### src/rtl/sm83_flags_pkg.sv
`default_nettype none
// ============================================================================
//  Module      : sm83_flags_pkg
//  Description : Shared definitions for the SM83 flag bank: architectural
//                flag indices, secondary-carry source encoding and the
//                layout of one saved flag context.
//  Ports       : none (package)
//  Revision    : 1.0 - initial release
// ============================================================================
package sm83_flags_pkg;

    // Architectural flag positions inside the flag vector.
    localparam int FLAG_C = 0;
    localparam int FLAG_H = 1;
    localparam int FLAG_N = 2;
    localparam int FLAG_Z = 3;

    // Secondary carry load source.
    typedef enum logic [1:0] {
        SEC_ALU   = 2'b00,
        SEC_SHIFT = 2'b01,
        SEC_DAA   = 2'b10,
        SEC_RSVD  = 2'b11
    } sec_src_e;

    // Flag count of the classic SM83 layout (Z N H C).
    localparam int CTX_NFLAGS = 4;

    // One saved context for the classic layout: raw primary flags with the
    // secondary carry in the least significant position.  Parametrised
    // instances use the same ordering as a flat vector of NFLAGS+1 bits.
    typedef struct packed {
        logic [CTX_NFLAGS-1:0] pri;
        logic                  sec;
    } flag_ctx_t;

    // Width of a saved context for an arbitrary flag count.
    function automatic int ctx_width(input int nflags);
        return nflags + 1;
    endfunction

endpackage
`default_nettype wire

### src/rtl/sm83_flags_stack.sv
`default_nettype none
// ============================================================================
//  Module      : sm83_flags_stack
//  Description : LIFO of saved flag contexts.  Supports push, pop and a
//                same-cycle push+pop swap with the top entry.  Reports
//                overflow/underflow as single-cycle strobes; the parent
//                keeps the sticky error state.
//  Ports       : clk, rst_n        - clock, async active-low reset
//                push, pop         - stack requests
//                wdata             - context to save (pre-edge registers)
//                rdata             - current top entry (0 when empty)
//                level             - occupied entries
//                full, empty       - level == DEPTH / level == 0
//                restore           - parent must load rdata this cycle
//                overflow          - push while full (push only)
//                underflow         - pop while empty
//  Revision    : 1.0 - initial release
// ============================================================================
module sm83_flags_stack
    import sm83_flags_pkg::*;
#(
    parameter int W     = 5,
    parameter int DEPTH = 4
) (
    input  logic                       clk,
    input  logic                       rst_n,
    input  logic                       push,
    input  logic                       pop,
    input  logic [W-1:0]               wdata,
    output logic [W-1:0]               rdata,
    output logic [$clog2(DEPTH+1)-1:0] level,
    output logic                       full,
    output logic                       empty,
    output logic                       restore,
    output logic                       overflow,
    output logic                       underflow
);

    localparam int LW = $clog2(DEPTH + 1);

    logic [LW-1:0] r_level;
    logic [W-1:0]  r_mem [DEPTH];

    logic          w_do_push;
    logic          w_do_pop;
    logic          w_do_swap;
    logic [DEPTH-1:0] w_wr_sel;

    assign empty     = (r_level == '0);
    assign full      = (r_level == LW'(DEPTH));
    assign level     = r_level;

    // A pop (alone or paired with push) is only honoured when not empty;
    // a pop-while-empty also suppresses the paired push.
    assign underflow = pop & empty;
    assign overflow  = push & ~pop & full;
    assign w_do_push = push & ~pop & ~full;
    assign w_do_pop  = pop & ~push & ~empty;
    assign w_do_swap = pop & push & ~empty;
    assign restore   = pop & ~empty;

    // Entry j is written by a push at level j, or by a swap when it is the
    // top entry (level j+1).
    generate
        for (genvar j = 0; j < DEPTH; j++) begin : g_wr_sel
            assign w_wr_sel[j] = (w_do_push & (r_level == LW'(j))) |
                                 (w_do_swap & (r_level == LW'(j + 1)));
        end
    endgenerate

    always_ff @(posedge clk or negedge rst_n) begin
        if (!rst_n) begin
            r_level <= '0;
        end else if (w_do_push) begin
            r_level <= r_level + LW'(1);
        end else if (w_do_pop) begin
            r_level <= r_level - LW'(1);
        end
    end

    // Stack contents need no reset: they are unreachable until pushed.
    always_ff @(posedge clk) begin
        for (int j = 0; j < DEPTH; j++) begin
            if (w_wr_sel[j]) begin
                r_mem[j] <= wdata;
            end
        end
    end

    always_comb begin
        rdata = '0;
        for (int j = 0; j < DEPTH; j++) begin
            if (r_level == LW'(j + 1)) begin
                rdata = r_mem[j];
            end
        end
    end

endmodule
`default_nettype wire

### src/rtl/sm83_flags_bank.sv
`default_nettype none
// ============================================================================
//  Module      : sm83_flags_bank
//  Description : Parametrised SM83 flag register bank: NFLAGS primary flags
//                with per-flag clear/set/bus/ALU update, a secondary carry,
//                output force/invert, a LIFO of saved contexts and sticky
//                stack/protocol error flags.
//  Ports       : clk, rst_n               - clock, async active-low reset
//                din / dout               - data-bus flag byte in / out
//                src_bus, src_alu         - primary write source select
//                alu_flags                - ALU flag results
//                we, clr, set             - per-flag update enable/modes
//                force_en, cpl            - per-flag output force / invert
//                sec_we, sec_src, sec_sel - secondary carry control
//                shift_out_in, daa_carry_in - secondary carry sources
//                push, pop                - context save / restore
//                err_clr                  - clear sticky errors
//                flags, pri_flags         - effective / raw flags
//                stack_level/full/empty   - stack occupancy
//                stack_err, proto_err     - sticky error flags
//  Revision    : 1.0 - initial release
// ============================================================================
module sm83_flags_bank
    import sm83_flags_pkg::*;
#(
    parameter int NFLAGS   = 4,
    parameter int BUS_W    = 8,
    parameter int FLAG_LSB = 4,
    parameter int DEPTH    = 4
) (
    input  logic                       clk,
    input  logic                       rst_n,
    input  logic [BUS_W-1:0]           din,
    output logic [BUS_W-1:0]           dout,
    input  logic                       src_bus,
    input  logic                       src_alu,
    input  logic [NFLAGS-1:0]          alu_flags,
    input  logic [NFLAGS-1:0]          we,
    input  logic [NFLAGS-1:0]          clr,
    input  logic [NFLAGS-1:0]          set,
    input  logic [NFLAGS-1:0]          force_en,
    input  logic [NFLAGS-1:0]          cpl,
    input  logic                       sec_we,
    input  logic [1:0]                 sec_src,
    input  logic                       sec_sel,
    input  logic                       shift_out_in,
    input  logic                       daa_carry_in,
    input  logic                       push,
    input  logic                       pop,
    input  logic                       err_clr,
    output logic [NFLAGS-1:0]          flags,
    output logic [NFLAGS-1:0]          pri_flags,
    output logic [$clog2(DEPTH+1)-1:0] stack_level,
    output logic                       stack_full,
    output logic                       stack_empty,
    output logic                       stack_err,
    output logic                       proto_err
);

    localparam int CW = ctx_width(NFLAGS);

    logic [NFLAGS-1:0] r_pri;
    logic              r_sec;
    logic              r_stack_err;
    logic              r_proto_err;

    logic [NFLAGS-1:0] w_bus_flags;
    logic [NFLAGS-1:0] w_src_val;
    logic              w_src_ok;
    logic [NFLAGS-1:0] w_wr_en;
    logic [NFLAGS-1:0] w_pri_nxt;
    logic              w_sec_nxt;
    logic              w_proto_hit;
    logic [NFLAGS-1:0] w_base;
    logic [CW-1:0]     w_ctx;
    logic [CW-1:0]     w_top;
    logic              w_restore;
    logic              w_overflow;
    logic              w_underflow;
    logic              w_unused_din;

    assign w_bus_flags  = din[FLAG_LSB +: NFLAGS];
    // Bus bits outside the flag field carry no meaning here.
    assign w_unused_din = ^din;

    // Exactly one of src_bus/src_alu must be asserted for a source write.
    assign w_src_ok  = src_bus ^ src_alu;
    assign w_src_val = src_bus ? w_bus_flags : alu_flags;

    // A restore overrides every write; a secondary-carry write also claims
    // the carry slot, so primary C cannot be written in the same cycle.
    generate
        for (genvar i = 0; i < NFLAGS; i++) begin : g_wr_en
            if (i == FLAG_C) begin : g_carry
                assign w_wr_en[i] = we[i] & ~w_restore & ~sec_we;
            end else begin : g_other
                assign w_wr_en[i] = we[i] & ~w_restore;
            end
        end
    endgenerate

    always_comb begin
        w_pri_nxt   = r_pri;
        w_sec_nxt   = r_sec;
        w_proto_hit = 1'b0;
        for (int i = 0; i < NFLAGS; i++) begin
            if (w_wr_en[i]) begin
                if (clr[i]) begin
                    w_pri_nxt[i] = 1'b0;
                end else if (set[i]) begin
                    w_pri_nxt[i] = 1'b1;
                end else if (w_src_ok) begin
                    w_pri_nxt[i] = w_src_val[i];
                end else begin
                    w_proto_hit = 1'b1;
                end
            end
        end
        if (sec_we && !w_restore) begin
            case (sec_src_e'(sec_src))
                SEC_ALU:   w_sec_nxt = alu_flags[FLAG_C];
                SEC_SHIFT: w_sec_nxt = shift_out_in;
                SEC_DAA:   w_sec_nxt = daa_carry_in;
                SEC_RSVD:  w_proto_hit = 1'b1;
                default:   w_proto_hit = 1'b1;
            endcase
        end
    end

    // Saved context is always the raw pre-edge register state.
    assign w_ctx = {r_pri, r_sec};

    sm83_flags_stack #(
        .W     (CW),
        .DEPTH (DEPTH)
    ) u_stack (
        .clk       (clk),
        .rst_n     (rst_n),
        .push      (push),
        .pop       (pop),
        .wdata     (w_ctx),
        .rdata     (w_top),
        .level     (stack_level),
        .full      (stack_full),
        .empty     (stack_empty),
        .restore   (w_restore),
        .overflow  (w_overflow),
        .underflow (w_underflow)
    );

    always_ff @(posedge clk or negedge rst_n) begin
        if (!rst_n) begin
            r_pri <= '0;
            r_sec <= 1'b0;
        end else if (w_restore) begin
            r_pri <= w_top[CW-1:1];
            r_sec <= w_top[0];
        end else begin
            r_pri <= w_pri_nxt;
            r_sec <= w_sec_nxt;
        end
    end

    // Sticky errors: a new error in the same cycle as err_clr wins.
    always_ff @(posedge clk or negedge rst_n) begin
        if (!rst_n) begin
            r_stack_err <= 1'b0;
            r_proto_err <= 1'b0;
        end else begin
            r_stack_err <= w_overflow | w_underflow | (r_stack_err & ~err_clr);
            r_proto_err <= w_proto_hit | (r_proto_err & ~err_clr);
        end
    end

    always_comb begin
        w_base = r_pri;
        if (sec_sel) begin
            w_base[FLAG_C] = r_sec;
        end
    end

    // Force is applied first, then the invert.
    assign flags     = (w_base | force_en) ^ cpl;
    assign pri_flags = r_pri;
    assign stack_err = r_stack_err;
    assign proto_err = r_proto_err;

    always_comb begin
        dout = '0;
        dout[FLAG_LSB +: NFLAGS] = flags;
    end

endmodule
`default_nettype wire

### config.mk
export PLATFORM = asap7
export DESIGN_NAME = sm83_flags_bank
export DESIGN_NICKNAME = d
export VERILOG_FILES = /design/src/rtl/sm83_flags_pkg.sv /design/src/rtl/sm83_flags_stack.sv /design/src/rtl/sm83_flags_bank.sv
export SDC_FILE = /design/constraint.sdc
export NUM_CORES = 1
export LEC_CHECK = 0
export BUFFER_PORTS_ARGS = -buffer_cell BUFx4_ASAP7_75t_R
export CORE_MARGIN = 1
export CORE_UTILIZATION = 40
export CORNER = WC
export CTS_CLUSTER_DIAMETER = 40
export DETAILED_ROUTE_END_ITERATION = 8
export PLACE_DENSITY = 0.68
export SLEW_MARGIN = 40
export SYNTH_ARGS = -nofsm -noshare
export SYNTH_HDL_FRONTEND = slang
export SYNTH_SLANG_ARGS = --single-unit
export TNS_END_PERCENT = 5
### constraint.sdc
# times in ps, capacitances in fF
create_clock -name clk -period 360 [get_ports clk]
set_input_delay 18 -clock clk [delete_from_list [all_inputs] [get_ports clk]]
set_output_delay 18 -clock clk [all_outputs]
set_load 3 [all_outputs]
==> metrics.md <==
| Metric | Value |
|---|---|
| Share of layout cells above drive strength 1 | 0.526 |
| Final setup skew | 8.73 ps |
| # Max-Cap Violations | 0 |
| CTS tree | done |
| DRT iter0 DRCs | 39 |
| Worst Path Max Fanout | 8 |
| Max_slew headroom | 0.595 |
| Grt total ovfl | 0 |
| Initial core utilization | 0.420 |
| First-pass GRT wire length | 1020 microns |
| PnR worst setup slack | -15.4 ps |
| Post-DP HPWL | 501 microns |
| Top cell type's share of synthesized area | 0.205 |
| Vias in the first global route | 2,261 |
| Arrival time worst endpoint | 432 ps |
| Diode count | 0 |
| Cell count after placement | 357 |
| Number of buffers created by CTS | 5 |
| Peak supply drop | 0.00325 V |
| Tmin final | 375 ps |
| Req. time, crit path | 417 ps |
| Worst slew pin tran | 130 ps |
| Yosys reg bits | 30 |
| Area of the multi-input gates | 15.5 sq um |
| Pleak | 465 nW |
| Fill cells | 366 |
| Register area | 9.62 sq um |
| Cells after Synth | 226 |
| Sequential-to-total area share from yosys stat | 0.338 |
| Final RePlAce weighted congestion | 0.546 |
| Final worst-path cycle share | 1.04 |
| Layout Area Growth over Synthesis | 37.5% |
| Failing checks | negative setup slack |
| Fin. max-slew vios | 0 |
| Largest net degree at the start of global routing | 11 |
| Most common cell after layout, fill and taps aside | BUFx4 |
| Num rows | 30 |
| Core ar. | 67.8 sq um |
| Type of the tightest min-delay check | primary input to asynchronous set/reset pin |
| Clock Latency Late Sink | 77 ps |
| CTS Sinks | 30 |
| Cell accounting for the most synthesized area | DFFHQNx1 |
| Power per cell area | 12,700 mW/mm^2 |
| Fin cells | 385 |
| Post-Route WL | 645 microns |
| Largest cells by area after synthesis | DFFHQNx1 (20%), DFFASRHQNx1 (13%), OA21x2 (9.3%), NAND2x1 (8.9%), OAI21x1 (3.7%) |
| Wire length per cell | 1.68 microns |
| First-pass detailed-route iteration total | 3 |
| Synth cell types | 35 |
| Buffers on Ports | 59 |
| H-tree depth | 2 |
| Die width | 10.4 microns |
| Final-stage net count | 369 |
| Achievable Freq | 2660 MHz |
| Most frequent cells in the layout | BUFx4 (54), NAND2x1 (29), BUFx2 (28) |
| DR vias/cell | 6.08 |
| Final Hold Fails | 0 |
| Startpoint types | flip-flop |
| Remaining DRCs | 0 |
| Mapped Area | 28.5 sq um |
| Clk pin slew, worst setup/hold paths | 50 ps |
| I/O pin count | 68 |
| Unrepaired setup endpoints after global routing | true |
| Mean Syn Cell Area | 0.126 sq um |
| Total Power Consumption | 0.497 mW |
| Status | finished, violations left |
| Die Span Y | 10.4 microns |
| Critical Path Sink Type | flip-flop |
| Final Setup Violations | 19 |
| Setup CP Type | flip-flop to flip-flop |
| Clock Path Buffers | 2 |
| Die Area | 109 sq um |
| Synth warnings | 1 |
| ANT nets after route | 0 |
| Global-route usage over all layers | 0.0730 |
| Vias | 2,342 |
| Root buffer cell | BUFx2 |
kinds of logic after synthesis:
group,after synthesis,share of synthesized area
other,2,0.00307
DFF,30,0.338
and+or+nand+nor,69,0.218
AOI/OAI and AO/OA,70,0.277
xor gates and xnor gates,8,0.0451
buffers and inverters,47,0.119
through the flow:
stage | utilization | setup TNS, ps | hold WS (ps) | cell area, sq um | worst slack, ps
2_1_floorplan | - | 0 | -10.2 | 29.0 | 6.13
3_3_place_gp | 0.537 | -62.5 | 25.5 | 36.4 | -10.8
3_5_place_dp | 0.537 | -94.9 | 25.4 | 36.4 | -17.4
4_1_cts | 0.569 | -133 | 9.30 | 38.6 | -13.4
5_1_grt | 0.577 | -348 | 6.79 | 39.1 | -22.7
6_report | 0.577 | -142 | 9.32 | 39.1 | -15.4
Yosys cell counts:
master       number
NAND2x1          29
OA21x2           26
INVx1            23
DFFHQNx1         20
OR3x1            12
BUFx2            11
AO21x1           10
DFFASRHQNx1      10
OAI21x1           9
NOR2x1            8
AND2x2            7
AO32x1            6
XNOR2x2           6
AO221x1           5
OR2x2             5
BUFx3             4
BUFx6f            4
OA211x2           4
AND3x1            3
AOI21x1           3
OA33x2            3
AND4x1            2
AOI211x1          2
INVx4             2
XOR2x2            2
AND5x1            1
AO22x1            1
BUFx12f           1
INVx2             1
INVx8             1
OAI22x1           1
OR2x6             1
OR3x2             1
TIEHIx1           1
TIELOx1           1
per-layer routing:
| metal | routed length [microns] | global-route usage | vias to the layer above |
|---|---|---|---|
| M1 | - | - | 942 |
| M2 | 253 | 0.161 | 1214 |
| M3 | 277 | 0.129 | 139 |
| M4 | 50 | 0.0237 | 47 |
| M5 | 64 | 0.0461 | 0 |
| M6 | 0 | 0 | 0 |
| M7 | 0 | 0 | - |
where the power goes:
group | switching (mW) | internal (mW) | total (mW) | leakage (nW)
Clock | 0.0282 | 0.0169 | 0.0451 | 8.72
Sequential | 0.0261 | 0.139 | 0.165 | 88.6
Combinational | 0.127 | 0.160 | 0.287 | 368
Total | 0.181 | 0.316 | 0.497 | 465
layout make-up:
| type | instances | area share |
|---|---|---|
| clock buffers | 6 | 0.0123 |
| tie cells | 14 | 0.0156 |
| multi-input cells | 147 | 0.395 |
| well taps | 60 | 0.0447 |
| inverters | 27 | 0.0365 |
| repair buffers | 99 | 0.246 |
| clock inverters | 2 | 0.00373 |
| flip-flops and latches | 30 | 0.246 |
sequential cells by signal, indices dropped and copies added (netlist names):
name / flops
pri_flags: 4
proto_err: 1
u_stack.r_mem: 20
u_stack.level: 3
stack_err: 1
r_sec: 1
critical path, stage by stage, from the launching register on:
cell and delay [ps]:
DFFASRHQNx1 120, INVx2 25, BUFx6f 30, AND4x1 30, OAI21x1 67, BUFx3 51
OA21x2 30
final timing paths:
| check | end | cells past startpoint | from | slack, ps |
|---|---|---|---|---|
| hold / removal | u_stack.level[1] | 4 | rst_n | 9 |
| max in group asynchronous | pri_flags[0] | 4 | rst_n | 314 |
| hold reg to reg | u_stack.r_mem[3][0] | 1 | u_stack.r_mem[3][0] | 78 |
| setup reg to reg | u_stack.r_mem[3][2] | 6 | u_stack.level[0] | -15 |
| setup / recovery | u_stack.r_mem[3][2] | 6 | u_stack.level[0] | -15 |
| min in group clk | proto_err | 4 | sec_we | 9 |
timing repair:
action                                  CTS  global route
setup buffers                             9             3
pin swaps                                 4             4
hold endpoints to repair                 14             0
hold buffers                              8             0
endpoints found under the setup margin   31            23
gates resized for setup                  10            12
No activity file was read; power rests on OpenSTA's default activity.
